===== src/rtl/imm_ext_pkg.sv =====
// Shared definitions for the immediate-extension pipeline: mode encodings and helpers.
package imm_ext_pkg;

  localparam int unsigned MODE_W = 3;

  typedef enum logic [MODE_W-1:0] {
    MODE_ZERO     = 3'd0,
    MODE_HIGH     = 3'd1,
    MODE_SIGN     = 3'd2,
    MODE_SIGN_SL2 = 3'd3,
    MODE_ZERO_SL2 = 3'd4
  } imm_mode_e;

  // Encodings above MODE_ZERO_SL2 are reserved and flagged as errors.
  function automatic logic mode_is_legal(logic [MODE_W-1:0] mode);
    return (mode <= MODE_ZERO_SL2);
  endfunction

endpackage


===== src/rtl/imm_ext_pipe_if.sv =====
// Request/result handshake bundle for imm_ext_pipe.
interface imm_ext_pipe_if
  import imm_ext_pkg::*;
#(
  parameter int unsigned IN_W  = 16,
  parameter int unsigned OUT_W = 32,
  parameter int unsigned TAG_W = 5
);

  logic              in_valid;
  logic              in_ready;
  logic [IN_W-1:0]   in_imm;
  logic [MODE_W-1:0] in_mode;
  logic [TAG_W-1:0]  in_tag;

  logic              out_valid;
  logic              out_ready;
  logic [OUT_W-1:0]  out_value;
  logic [TAG_W-1:0]  out_tag;
  logic              out_err;

  // Producer of requests / consumer of results.
  modport master (
    output in_valid, in_imm, in_mode, in_tag, out_ready,
    input  in_ready, out_valid, out_value, out_tag, out_err
  );

  // The pipeline itself.
  modport slave (
    input  in_valid, in_imm, in_mode, in_tag, out_ready,
    output in_ready, out_valid, out_value, out_tag, out_err
  );

endinterface


===== src/rtl/imm_ext_core.sv =====
// Combinational immediate extension: zero/high/sign placement with optional shift by 2.
module imm_ext_core
  import imm_ext_pkg::*;
#(
  parameter int unsigned IN_W  = 16,
  parameter int unsigned OUT_W = 32
) (
  input  logic [IN_W-1:0]   i_imm,
  input  logic [MODE_W-1:0] i_mode,
  output logic [OUT_W-1:0]  o_value,
  output logic              o_err
);

  logic [OUT_W-1:0] w_zext;
  logic [OUT_W-1:0] w_sext;
  logic [OUT_W-1:0] w_high;

  assign w_zext = {{(OUT_W-IN_W){1'b0}}, i_imm};
  assign w_sext = {{(OUT_W-IN_W){i_imm[IN_W-1]}}, i_imm};
  assign w_high = {i_imm, {(OUT_W-IN_W){1'b0}}};

  // Select the extension by mode; reserved modes yield zero with the error flag.
  always_comb begin
    o_value = '0;
    o_err   = !mode_is_legal(i_mode);
    case (i_mode)
      MODE_ZERO:     o_value = w_zext;
      MODE_HIGH:     o_value = w_high;
      MODE_SIGN:     o_value = w_sext;
      MODE_SIGN_SL2: o_value = w_sext << 2;
      MODE_ZERO_SL2: o_value = w_zext << 2;
      default:       o_value = '0;
    endcase
  end

endmodule


===== src/rtl/imm_ext_pipe.sv =====
// Immediate-extension stage with a registered output and a one-entry skid buffer.
// in_ready is a register (skid empty), so upstream never sees out_ready combinationally.
module imm_ext_pipe
  import imm_ext_pkg::*;
#(
  parameter int unsigned IN_W  = 16,
  parameter int unsigned OUT_W = 32,
  parameter int unsigned TAG_W = 5
) (
  input  logic          clk,
  input  logic          rst_n,
  input  logic          flush,
  imm_ext_pipe_if.slave bus
);

  // Room for the full immediate plus the two shifted-in zeros is required.
  if (OUT_W < IN_W + 2) begin : g_bad_width
    $fatal(1, "imm_ext_pipe: OUT_W must be at least IN_W+2");
  end

  logic [OUT_W-1:0] w_ext_value;
  logic             w_ext_err;

  imm_ext_core #(
    .IN_W  (IN_W),
    .OUT_W (OUT_W)
  ) u_core (
    .i_imm   (bus.in_imm),
    .i_mode  (bus.in_mode),
    .o_value (w_ext_value),
    .o_err   (w_ext_err)
  );

  logic             r_out_valid, w_out_valid;
  logic [OUT_W-1:0] r_out_value, w_out_value;
  logic [TAG_W-1:0] r_out_tag,   w_out_tag;
  logic             r_out_err,   w_out_err;

  logic             r_skid_valid, w_skid_valid;
  logic [OUT_W-1:0] r_skid_value, w_skid_value;
  logic [TAG_W-1:0] r_skid_tag,   w_skid_tag;
  logic             r_skid_err,   w_skid_err;

  logic w_accept;
  logic w_drain;

  assign w_accept = bus.in_valid && !r_skid_valid;
  assign w_drain  = r_out_valid && bus.out_ready;

  // Next-state: refill the output register from skid first (FIFO order), else from input.
  always_comb begin
    w_out_valid  = r_out_valid;
    w_out_value  = r_out_value;
    w_out_tag    = r_out_tag;
    w_out_err    = r_out_err;
    w_skid_valid = r_skid_valid;
    w_skid_value = r_skid_value;
    w_skid_tag   = r_skid_tag;
    w_skid_err   = r_skid_err;
    if (flush) begin
      w_out_valid  = 1'b0;
      w_skid_valid = 1'b0;
    end else if (!r_out_valid || w_drain) begin
      if (r_skid_valid) begin
        // in_ready is low here, so no input can be accepted alongside this move.
        w_out_valid  = 1'b1;
        w_out_value  = r_skid_value;
        w_out_tag    = r_skid_tag;
        w_out_err    = r_skid_err;
        w_skid_valid = 1'b0;
      end else if (w_accept) begin
        w_out_valid = 1'b1;
        w_out_value = w_ext_value;
        w_out_tag   = bus.in_tag;
        w_out_err   = w_ext_err;
      end else begin
        w_out_valid = 1'b0;
      end
    end else if (w_accept) begin
      // Output stalled and full: park the new entry in the skid register.
      w_skid_valid = 1'b1;
      w_skid_value = w_ext_value;
      w_skid_tag   = bus.in_tag;
      w_skid_err   = w_ext_err;
    end
  end

  // State registers; reset clears payloads so outputs read zero while in reset.
  always_ff @(posedge clk or negedge rst_n) begin
    if (!rst_n) begin
      r_out_valid  <= 1'b0;
      r_out_value  <= '0;
      r_out_tag    <= '0;
      r_out_err    <= 1'b0;
      r_skid_valid <= 1'b0;
      r_skid_value <= '0;
      r_skid_tag   <= '0;
      r_skid_err   <= 1'b0;
    end else begin
      r_out_valid  <= w_out_valid;
      r_out_value  <= w_out_value;
      r_out_tag    <= w_out_tag;
      r_out_err    <= w_out_err;
      r_skid_valid <= w_skid_valid;
      r_skid_value <= w_skid_value;
      r_skid_tag   <= w_skid_tag;
      r_skid_err   <= w_skid_err;
    end
  end

  assign bus.in_ready  = !r_skid_valid;
  assign bus.out_valid = r_out_valid;
  assign bus.out_value = r_out_value;
  assign bus.out_tag   = r_out_tag;
  assign bus.out_err   = r_out_err;

endmodule


===== src/flat_wrapper.sv =====
// flat-port wrapper written by rule: the top's interface ports become plain ports
module imm_ext_pipe_flat import imm_ext_pkg::*;
#(
  parameter int unsigned IN_W  = 16,
  parameter int unsigned OUT_W = 32,
  parameter int unsigned TAG_W = 5
)
  (clk, rst_n, flush, bus_in_valid, bus_in_imm, bus_in_mode, bus_in_tag, bus_out_ready, bus_in_ready, bus_out_valid, bus_out_value, bus_out_tag, bus_out_err);
  imm_ext_pipe_if #(.IN_W(IN_W), .OUT_W(OUT_W), .TAG_W(TAG_W)) bus_i ();
  input  logic clk;
  input  logic rst_n;
  input  logic flush;
  input wire logic [$bits(bus_i.in_valid)-1:0] bus_in_valid;
  input wire logic [$bits(bus_i.in_imm)-1:0] bus_in_imm;
  input wire logic [$bits(bus_i.in_mode)-1:0] bus_in_mode;
  input wire logic [$bits(bus_i.in_tag)-1:0] bus_in_tag;
  input wire logic [$bits(bus_i.out_ready)-1:0] bus_out_ready;
  output wire logic [$bits(bus_i.in_ready)-1:0] bus_in_ready;
  output wire logic [$bits(bus_i.out_valid)-1:0] bus_out_valid;
  output wire logic [$bits(bus_i.out_value)-1:0] bus_out_value;
  output wire logic [$bits(bus_i.out_tag)-1:0] bus_out_tag;
  output wire logic [$bits(bus_i.out_err)-1:0] bus_out_err;
  assign bus_i.in_valid = bus_in_valid;
  assign bus_i.in_imm = bus_in_imm;
  assign bus_i.in_mode = bus_in_mode;
  assign bus_i.in_tag = bus_in_tag;
  assign bus_i.out_ready = bus_out_ready;
  assign bus_in_ready = bus_i.in_ready;
  assign bus_out_valid = bus_i.out_valid;
  assign bus_out_value = bus_i.out_value;
  assign bus_out_tag = bus_i.out_tag;
  assign bus_out_err = bus_i.out_err;
  imm_ext_pipe #(.IN_W(IN_W), .OUT_W(OUT_W), .TAG_W(TAG_W)) u_core (.clk(clk), .rst_n(rst_n), .flush(flush), .bus(bus_i));
endmodule

===== config.mk =====
export PLATFORM = ihp-sg13g2
export DESIGN_NAME = imm_ext_pipe_flat
export DESIGN_NICKNAME = d
export VERILOG_FILES = /design/src/rtl/imm_ext_pkg.sv /design/src/rtl/imm_ext_pipe_if.sv /design/src/rtl/imm_ext_core.sv /design/src/rtl/imm_ext_pipe.sv /design/src/flat_wrapper.sv
export SDC_FILE = /design/constraint.sdc
export NUM_CORES = 1
export LEC_CHECK = 0
export BUFFER_PORTS_ARGS = -buffer_cell sg13g2_buf_4
export CORE_MARGIN = 20
export CORE_UTILIZATION = 35
export CTS_BUF_LIST = sg13g2_buf_8
export CTS_CLUSTER_DIAMETER = 100
export CTS_CLUSTER_SIZE = 7
export DETAILED_ROUTE_END_ITERATION = 6
export GPL_ROUTABILITY_DRIVEN = 0
export HOLD_SLACK_MARGIN = 0.08
export PLACE_DENSITY_LB_ADDON = 0.05
export SLEW_MARGIN = 15
export SYNTH_ARGS = -nofsm -noshare
export SYNTH_HDL_FRONTEND = slang
export SYNTH_HIERARCHICAL = 1
export SYNTH_SLANG_ARGS = --single-unit

===== constraint.sdc =====
create_clock -name clk -period 1.6 [get_ports clk]
set_input_delay 0 -clock clk [delete_from_list [all_inputs] [get_ports clk]]
set_output_delay 0 -clock clk [all_outputs]
set_load 0.01 [all_outputs]

==> results of run 1 <==
[logic make-up after synthesis]
logic type | count (synthesis) | synth area share
and+or+nand+nor | 51 | 0.0634
DFF | 78 | 0.521
AOI/OAI and AO/OA | 42 | 0.0554
muxes | 115 | 0.285
buffers and inverters | 39 | 0.0753
[registers in the layout, summed over array words and instances, names as in the netlist]
register and flops:
u_core/bus.out_value 32, u_core/r_skid_value 32, u_core/bus.out_tag 5, u_core/r_skid_tag 5, u_core/bus.out_err 1, u_core/bus.out_valid 1
u_core/r_skid_err 1, u_core/r_skid_valid 1
[layout make-up]
| class | instances | share of cell area |
|---|---|---|
| flip-flops and latches | 78 | 0.430 |
| clock buffers | 17 | 0.0451 |
| multi-input cells | 208 | 0.333 |
| inverters | 16 | 0.0131 |
| clock inverters | 2 | 0.00123 |
| repair buffers | 131 | 0.177 |
[cell usage in the layout, fill, tap and decap left out, drive strengths merged]
cell           n
buf          135
mux2         115
dfrbpq        78
inv           18
nor2b         15
a21oi         14
nand2         14
a22oi         14
o21ai         14
dlygate4sd3   13
nand3          8
nor2           4
nor3           3
nand2b         2
nand4          2
and2           2
nor4           1
[routing by layer]
layer / wire (um) / share of wire / vias up
Metal5: 0 / 0 / -
Metal4: 125 / 0.0092 / 0
Metal3: 6480 / 0.48 / 27
Metal2: 6950 / 0.51 / 1237
Metal1: - / - / 1468
[worst paths after layout]
kind / from / to / cells past startpoint / slack (ns)
setup reg to reg: u_core/r_skid_valid$_DFFE_PN0P_ / u_core/bus.out_value[5]$_DFFE_PN0P_ / 5 / 0.27
hold / removal: bus_in_imm[3] / u_core/r_skid_value[5]$_DFFE_PN0P_ / 4 / 0.10
min in group asynchronous: rst_n / u_core/r_skid_tag[2]$_DFFE_PN0P_ / 2 / 0.35
hold reg to reg: u_core/r_skid_tag[0]$_DFFE_PN0P_ / u_core/r_skid_tag[0]$_DFFE_PN0P_ / 1 / 0.32
setup / recovery: u_core/r_skid_valid$_DFFE_PN0P_ / u_core/bus.out_value[5]$_DFFE_PN0P_ / 5 / 0.27
max in group asynchronous: rst_n / u_core/r_skid_value[9]$_DFFE_PN0P_ / 4 / 0.71
[synthesized netlist by cell type, drive strengths merged]
cell      n  area share
mux2    115        0.28
dfrbpq   78        0.52
buf      23       0.059
inv      16       0.016
nor2b    15       0.020
a21oi    14       0.017
a22oi    14       0.021
nand2    14       0.014
o21ai    14       0.017
nand3     8      0.0099
nor2      4      0.0045
nor3      3      0.0047
and2      2      0.0025
nand2b    2      0.0025
nand4     2      0.0030
nor4      1      0.0030
[critical path: cells and delay by family, from the launching register on]
family | cells | cell delay, ns
buffers and inverters | 3 | 0.57
muxes | 2 | 0.33
DFF | 1 | 0.31
[through the flow]
stage               total power, mW  worst slack [ns]  area, um^2
floorplan                      3.54             0.666        7330
global placement               3.85             0.303        8260
detailed placement             3.86             0.255        8260
CTS                            5.19             0.242        8880
global route                   5.33             0.164        8880
finish                         5.13             0.272        8880
[where the power goes]
part           switching [mW]  internal [mW]  total [mW]
clock                   0.513          0.776        1.29
combinational           0.248          0.423       0.670
sequential              0.103           3.06        3.17
total                   0.864           4.26        5.13
==> reports/qor.yml, run 1 <==
grt:
  grt_pass1_vias: 3056
  use_metal3: 0.0955
  grt_pass1_wl_um: 21000
  track_usage: 0.0558
  busiest_layer: "Metal2"
  grt_util_metal4: 0
  antenna_found_initial: 0
  grt_remaining_overflow: 0
  grt_max_degree: 17
  use_metal2: 0.132
clock_tree:
  cts_tree: "done"
  cts_buffer_depth: 2
  cts_hold_buffers: 13
  clkLatencyLatePin_ns: 0.23
  cts_setup_buffers: 0
  cts_num_sinks: 78
  cts_buffers: 17
  cts_htree_levels: 4
  root_buffer: "buf_8"
  clk_pin_slew_ns: 0.03
  cts_resized: 0
run_status:
  violations: "fanout limit"
  status: "complete, but fails checks"
timing:
  max-slew-margin-rel: 0.895
  clock-skew-final_ns: 0.00368
  hold_violations: 0
  fin_crit_sh: 0.830
  setup_viol: 0
  grt_setup_unrepaired: "false"
  fanout_violations: 1
  worstMarginPinSlew_ns: 0.262
  fin_crit_ns: 1.33
  finalHoldWorstSlack_ns: 0.105
  setup_tns_ns: 0
  max_freq_mhz: 753
  drv_slew: 0
setup_path:
  crit_type: "reg -> reg"
  cp_slowest_cell: "dfrbpq_1"
  start_kind: "register"
  critPathMaxStageDelay_ns: 0.31
  crit_required_ns: 1.71
  cp-end-kind: "register"
  path_cells: "buf_2, buf_2, buf_1, mux2_1, mux2_1"
  worstPathArrival_ns: 1.44
  cp_max_fo: 8
logic_synthesis:
  ys_seq_elements: 78
  yosysWarnings: 5
  synth_nets: 354
  ys_seq_area_frac: 0.521
  synth_cells: 325
  syn_area_um2: 7330
  avgSynthCellArea_um2: 22.6
  synth_cell_types: 24
cells_and_area:
  areaGrowthSynthToFinish_pct: 21.2
  fillers: 1185
  diodes: 0
  seq_area_um2: 3820
  multi_input_area_um2: 2960
  drive_gt1_frac: 0.217
  postLayoutCoreUtil: 0.440
  stdcell_count: 452
  nets: 481
worst_hold_path:
  hold_class: "in -> reg"
placement:
  hpwl_um: 10600
  portBuffers: 68
  dp_cells: 420
floorplan:
  initial_core_util: 0.363
  coreArea_um2: 20200
  die_w_um: 185
  core.rowCount: 37
  io_pins: 69
  dieHeight_um: 185
  die_area_um2: 34100
  nWellTaps: 0
drt:
  wire_per_inst_um: 30.0
  drtIter0Drc: 97
  dr.pass1.iters: 4
  route.detailed.drc: 0
  vias: 2732
  viasPerCell: 6.04
  drt_wl_total_um: 13500
  ant_nets: 0
pwr:
  p_leak_nw: 773
  powerDensity_nw_per_um2: 577
  ir_drop_mv: 3.62
run:
  maxCapViolCount: 0
(Power assumes the default switching activity.)
==> run 2: changes to the inputs <==
--- a/config.mk
+++ b/config.mk
@@ -5,6 +5,7 @@
 export SDC_FILE = /design/constraint.sdc
 export NUM_CORES = 1
 export LEC_CHECK = 0
+export ABC_AREA = 1
 export BUFFER_PORTS_ARGS = -buffer_cell sg13g2_buf_4
 export CORE_MARGIN = 20
 export CORE_UTILIZATION = 35
==> constraint.sdc (replaced) <==
create_clock -name clk -period 1.1 [get_ports clk]
set_input_delay 0 -clock clk [delete_from_list [all_inputs] [get_ports clk]]
set_output_delay 0 -clock clk [all_outputs]
set_load 0.01 [all_outputs]
==> run 2 against run 1 <==
Net effect:
- the run still ends with fanout limit unresolved
- core utilization up 1.9 points
- critical path depth up 2
- non-clock buffer count up 41
- routed wire length up 27%
- setup slack worse by 0.19 ns
- final cell count up 59%
- critical endpoint is now u_core/r_skid_value[15]$_DFFE_PN0P_
==> reports/qor.yml, run 2 <==
run_status:
  status: "complete, but fails checks"
  violations: "fanout limit"
setup_path:
  r2r-start: "u_core/bus.out_valid$_DFFE_PN0P_"
  r2r_cells: 4
  reg2reg_to: "u_core/bus.out_valid$_DFFE_PN0P_"
  crit_type: "in -> reg"
  crit_required_ns: 1.21
  start_kind: "input pin"
  worstPathArrival_ns: 1.13
  reg2reg_slack_ns: 0.10
  cp-end-kind: "register"
  cp_max_fo: 7
pwr:
  p_leak_nw: 769
  seq_power_share: 0.617
  p_sw_mw: 1.33
  powerDensity_nw_per_um2: 751
  p_int_mw: 5.97
  combPwrFrac: 0.127
  swShare: 0.182
  power_frac_clock: 0.256
  ir_drop_mv: 29.9
floorplan:
  nWellTaps: 0
  die_w_um: 188
  initial_core_util: 0.361
  dieHeight_um: 188
  io_pins: 69
  core.rowCount: 38
  coreArea_um2: 21200
  die_area_um2: 35400
timing:
  setup_viol: 0
  fanout_violations: 1
  worstMarginPinSlew_ns: 0.273
  max-slew-margin-rel: 0.891
  fin_crit_sh: 0.924
  grt_setup_unrepaired: "true"
  setup_ws_ns: 0.0835
  finalHoldWorstSlack_ns: 0.0917
  hold_violations: 0
  clock-skew-final_ns: 0.00801
  fin_crit_ns: 1.02
  drv_slew: 0
  max_freq_mhz: 984
grt:
  grt_remaining_overflow: 0
  grt_max_degree: 17
  track_usage: 0.0683
  antenna_found_initial: 0
  grt_pass1_wl_um: 27400
  grt_pass1_vias: 4182
logic_synthesis:
  synth-simple-area-share: 0.416
  synth_nets: 594
  ys.flop_type: "dfrbpq_1"
  synth_cells: 565
  synth-xor-area-share: 0
  synth_compound_area_frac: 0.0166
  synth_comb_area_leader: "simple AND/OR/NAND/NOR gates"
  ys_seq_elements: 78
  avgSynthCellArea_um2: 13.6
  yosysMostFrequentCell: "nand2_1"
  ys_seq_area_frac: 0.498
  yosysWarnings: 5
  syn_area_um2: 7670
  synth_cell_types: 20
  synth_mux_area_frac: 0
  synth_top_area_cell: "dfrbpq_1"
  synth_common_cells: "316 x nand2_1, 78 x dfrbpq_1, 78 x nand3_1"
  synth_area_leaders: "dfrbpq_1 50%, nand2_1 30%, nand3_1 9.2%, buf_2 2.0%, o21ai_1 1.5%"
  yosysTopAreaCellShare: 0.498
clock_tree:
  cts_setup_buffers: 0
  cts_buffers: 17
  clkLatencyLatePin_ns: 0.24
  clk_pin_slew_ns: 0.03
  cts_buffer_depth: 2
  cts_num_sinks: 78
  cts_tree: "done"
  cts_htree_levels: 4
  root_buffer: "buf_8"
drt:
  vias: 3925
  route.detailed.drc: 0
  dr.pass1.iters: 4
  wire_per_inst_um: 24.0
  ant_nets: 0
  drt_wl_total_um: 17200
  viasPerCell: 5.47
  drtIter0Drc: 187
placement:
  hpwl_um: 13600
  portBuffers: 68
  place_area_um2: 8920
  place_ws_ns: 0.0687
worst_hold_path:
  min-delay-start: "bus_in_imm[2]"
  hold_depth: 5
  hold_class: "in -> reg"
  hold-path-endpoint: "u_core/r_skid_value[4]$_DFFE_PN0P_"
cells_and_area:
  final_cell_mix: "315 x nand2_1, 78 x nand3_1, 78 x dfrbpq_1"
  nets: 747
  diodes: 0
  layout_commonest_cell: "nand2_1"
  final_area_um2: 9730
  drive_gt1_frac: 0.170
  fillers: 1344
  areaGrowthSynthToFinish_pct: 26.9
run:
  maxCapViolCount: 0
-- run 2: changes by cell type after synthesis, sizes merged, moves of 2 or more --
| cell | previous run | this run |
|---|---|---|
| nand2 | 14 | 317 |
| nand3 | 8 | 78 |
| mux2 | 115 | 0 |
| nor2 | 4 | 8 |
| and2 | 2 | 0 |
| nand4 | 2 | 0 |
| a22oi | 14 | 0 |
| buf | 23 | 38 |
| nor2b | 15 | 3 |
| inv | 16 | 22 |
| nor3 | 3 | 5 |
| a21oi | 14 | 1 |
-- run 2: cells by family (layout without fill, tap and decap cells) --
logic type	after synthesis	in the layout
simple gates	413	413
flops	78	78
buf+inv	60	213
compound gates	14	14
-- run 2: per-stage QoR --
step | power, mW | util | TNS [ns] | cells
after floorplan | 4.93 | - | 0 | 565
after global placement | 5.42 | 0.420 | 0 | 675
after detailed placement | 5.43 | 0.420 | 0 | 675
after CTS | 7.39 | 0.457 | 0 | 717
after global routing | 7.63 | 0.458 | -0.000748 | 718
final | 7.31 | 0.458 | 0 | 718
-- run 2: critical path, cell delays in order --
cell,delay (ns)
dlygate4sd3_1,0.35
buf_4,0.09
nor2b_2,0.11
buf_1,0.18
buf_1,0.20
nand3_1,0.13
nand2_1,0.06
-- run 2: worst max path at each step --
stage / startpoint / end / slack (ns) / cells past startpoint
floorplan: u_core/r_skid_valid$_DFFE_PN0P_ / u_core/bus.out_err$_DFFE_PN0P_ / 0.29 / 7
global placement: u_core/bus.out_valid$_DFFE_PN0P_ / u_core/r_skid_value[21]$_DFFE_PN0P_ / 0.08 / 6
detailed placement: u_core/bus.out_valid$_DFFE_PN0P_ / u_core/r_skid_value[15]$_DFFE_PN0P_ / 0.07 / 6
CTS: u_core/bus.out_valid$_DFFE_PN0P_ / u_core/r_skid_value[15]$_DFFE_PN0P_ / 0.06 / 6
global route: u_core/r_skid_valid$_DFFE_PN0P_ / u_core/bus.out_value[13]$_DFFE_PN0P_ / -0.0004 / 6
finish: bus_in_valid / u_core/r_skid_value[15]$_DFFE_PN0P_ / 0.08 / 7
-- run 2: power groups by stage --
stage | Combinational [mW] | Clock (mW) | Sequential [mW]
after floorplan | 0.385 | 0 | 4.55
after detailed placement | 0.889 | 0 | 4.54
after CTS | 0.947 | 1.93 | 4.51
final | 0.926 | 1.87 | 4.51
after global placement | 0.884 | 0 | 4.54
after global routing | 1.05 | 2.05 | 4.54
-- run 2: what timing repair did --
item | in CTS | in global routing
hold buffers | 23 | 1
setup endpoints to repair | 0 | 31
resized for setup | 0 | 4
hold endpoints to repair | 26 | 1
-- run 2: routing by layer --
layer | up-vias | global-route usage | wire (um)
Metal1 | 2128 | - | -
Metal2 | 1762 | 0.159 | 8680
Metal3 | 35 | 0.118 | 8280
Metal4 | 0 | 0 | 231
Metal5 | - | 0 | 0
-- run 2: cell type report --
cell class	count	area, um^2	share of cell area
multi-input combinational	427	3320	0.342
inverter	22	127	0.0130
clock buffer	17	401	0.0412
clock inverter	2	10.9	0.00112
sequential	78	3820	0.393
timing repair buffer	172	2050	0.210
==> run 3: changes to the inputs <==
--- a/config.mk
+++ b/config.mk
@@ -9,7 +9,6 @@
 export BUFFER_PORTS_ARGS = -buffer_cell sg13g2_buf_4
 export CORE_MARGIN = 20
 export CORE_UTILIZATION = 35
-export CTS_BUF_LIST = sg13g2_buf_8
 export CTS_CLUSTER_DIAMETER = 100
 export CTS_CLUSTER_SIZE = 7
 export DETAILED_ROUTE_END_ITERATION = 6
==> run 3 against run 2 <==
Net effect:
- the run still ends with fanout limit unresolved
- critical path type is now reg -> reg
- power up 17%
- highest routed layer unchanged
- fmax fell by 0.49%
- clock power rose by 66%
- via count up 0.84%
- routed wire length grew 0.56%
- final cell count is 1.8% higher
- register-to-register slack worse by 0.02 ns
==> reports/qor.yml, run 3 (synthesis results as in run 2) <==
floorplan:
  coreArea_um2: 21200
  die_area_um2: 35400
  initial_core_util: 0.361
  die_w_um: 188
  dieHeight_um: 188
  nWellTaps: 0
  io_pins: 69
  core.rowCount: 38
setup_path:
  reg2reg_slack_ns: 0.08
  cp-end-kind: "register"
  cp_max_fo: 8
  crit_type: "reg -> reg"
  start_kind: "register"
  worstPathArrival_ns: 1.20
  crit_required_ns: 1.28
drt:
  dr.pass1.iters: 4
  wire_per_inst_um: 23.7
  drt_wl_total_um: 17300
  drtIter0Drc: 162
  vias: 3958
  ant_nets: 0
  viasPerCell: 5.41
  route.detailed.drc: 0
timing:
  max-slew-margin-rel: 0.903
  grt_setup_unrepaired: "true"
  fin_crit_sh: 0.929
  setup_ws_ns: 0.0785
  hold_violations: 0
  fanout_violations: 1
  fin_crit_ns: 1.02
  finalHoldWorstSlack_ns: 0.102
  setup_viol: 0
  max_freq_mhz: 979
  setup_tns_ns: 0
  clock-skew-final_ns: 0.00675
  worstMarginPinSlew_ns: 0.243
  drv_slew: 0
cells_and_area:
  areaGrowthSynthToFinish_pct: 33.5
  final_cell_mix: "316 x nand2_1, 78 x nand3_1, 78 x dfrbpq_1"
  diodes: 0
  postLayoutCoreUtil: 0.482
  fillers: 1301
  layout_commonest_cell: "nand2_1"
  nets: 760
  drive_gt1_frac: 0.166
pwr:
  swShare: 0.177
  seq_power_share: 0.527
  p_leak_nw: 753
  power_frac_clock: 0.363
  combPwrFrac: 0.110
  ir_drop_mv: 29.7
  p_int_mw: 7.04
  powerDensity_nw_per_um2: 836
  p_sw_mw: 1.52
run_status:
  violations: "fanout limit"
  status: "complete, but fails checks"
clock_tree:
  cts_num_sinks: 78
  cts_htree_levels: 4
  clk_pin_slew_ns: 0.03
  cts_buffers: 17
  root_buffer: "buf_8"
  cts_buffer_depth: 2
  clkLatencyLatePin_ns: 0.30
  cts_tree: "done"
grt:
  grt_max_degree: 17
  grt_util_metal4: 0.00126
  grt_pass1_wl_um: 27600
  antenna_found_initial: 0
  grt_remaining_overflow: 0
  busiest_layer: "Metal2"
  use_metal2: 0.160
  grt_pass1_vias: 4239
  track_usage: 0.0686
  use_metal3: 0.117
placement:
  place_ws_ns: 0.0687
  portBuffers: 68
  hpwl_um: 13600
run:
  maxCapViolCount: 0
worst_hold_path:
  hold_class: "in -> reg"
[run 3: cell types whose count changed in the layout (fill, tap and decap cells not counted), sizes merged]
cell | previous run | this run
buf | 165 | 172
dlygate4sd3 | 24 | 30
[run 3: path summary, 6_finish.rpt]
path                                                     startpoint                                   to  cells past startpoint
worst max register to register     u_core/bus.out_valid$_DFFE_PN0P_      u_core/r_skid_valid$_DFFE_PN0P_                      4
worst min-delay path                                 bus_in_mode[1]  u_core/r_skid_value[17]$_DFFE_PN0P_                      6
worst max-delay path               u_core/bus.out_valid$_DFFE_PN0P_      u_core/r_skid_valid$_DFFE_PN0P_                      4
min in group asynchronous                                     rst_n  u_core/r_skid_value[20]$_DFFE_PN0P_                      3
worst min register to register  u_core/r_skid_value[23]$_DFFE_PN0P_  u_core/r_skid_value[23]$_DFFE_PN0P_                      2
max in group asynchronous                                     rst_n     u_core/r_skid_tag[1]$_DFFE_PN0P_                      4
[run 3: power groups by stage]
stage | combinational, mW | clock [mW] | sequential, mW
3_3_place_gp | 0.884 | 0 | 4.54
4_1_cts | 0.962 | 3.17 | 4.51
5_1_grt | 1.07 | 3.29 | 4.54
3_5_place_dp | 0.889 | 0 | 4.54
6_report | 0.944 | 3.11 | 4.51
2_1_floorplan | 0.385 | 0 | 4.55
[run 3: repair_timing]
action / in CTS / in global routing
endpoints found under the setup margin: 0 / 21
hold endpoints to repair: 70 / 1
resized for setup: 0 / 2
setup buffers: 0 / 7
hold buffers: 30 / 1
[run 3: metal layers]
layer / vias to the layer above / wire (um) / part of all wire
Metal1: 2162 / - / -
Metal2: 1762 / 8910 / 0.51
Metal3: 34 / 8190 / 0.47
Metal4: 0 / 195 / 0.011
Metal5: - / 0 / 0
[run 3: area by class of cell]
type / count / area, um^2 / area share
flip-flops and latches: 78 / 3820 / 0.373
multi-input cells: 427 / 3330 / 0.325
repair buffers: 185 / 2200 / 0.215
clock buffers: 17 / 749 / 0.0732
inverters: 22 / 127 / 0.0124
clock inverters: 2 / 10.9 / 0.00106
[run 3: critical path, stage by stage (launching register included)]
cell	delay (ns)
dfrbpq_1	0.19
nand2b_1	0.09
buf_2	0.13
nor3_1	0.09
dlygate4sd3_1	0.39
[run 3: stage by stage]
step	cells	area (um^2)	total power [mW]
final	731	10200	8.56
after global routing	731	10200	8.90
after CTS	724	10200	8.65
after detailed placement	675	8920	5.43
after global placement	675	8920	5.42
after floorplan	565	7670	4.93
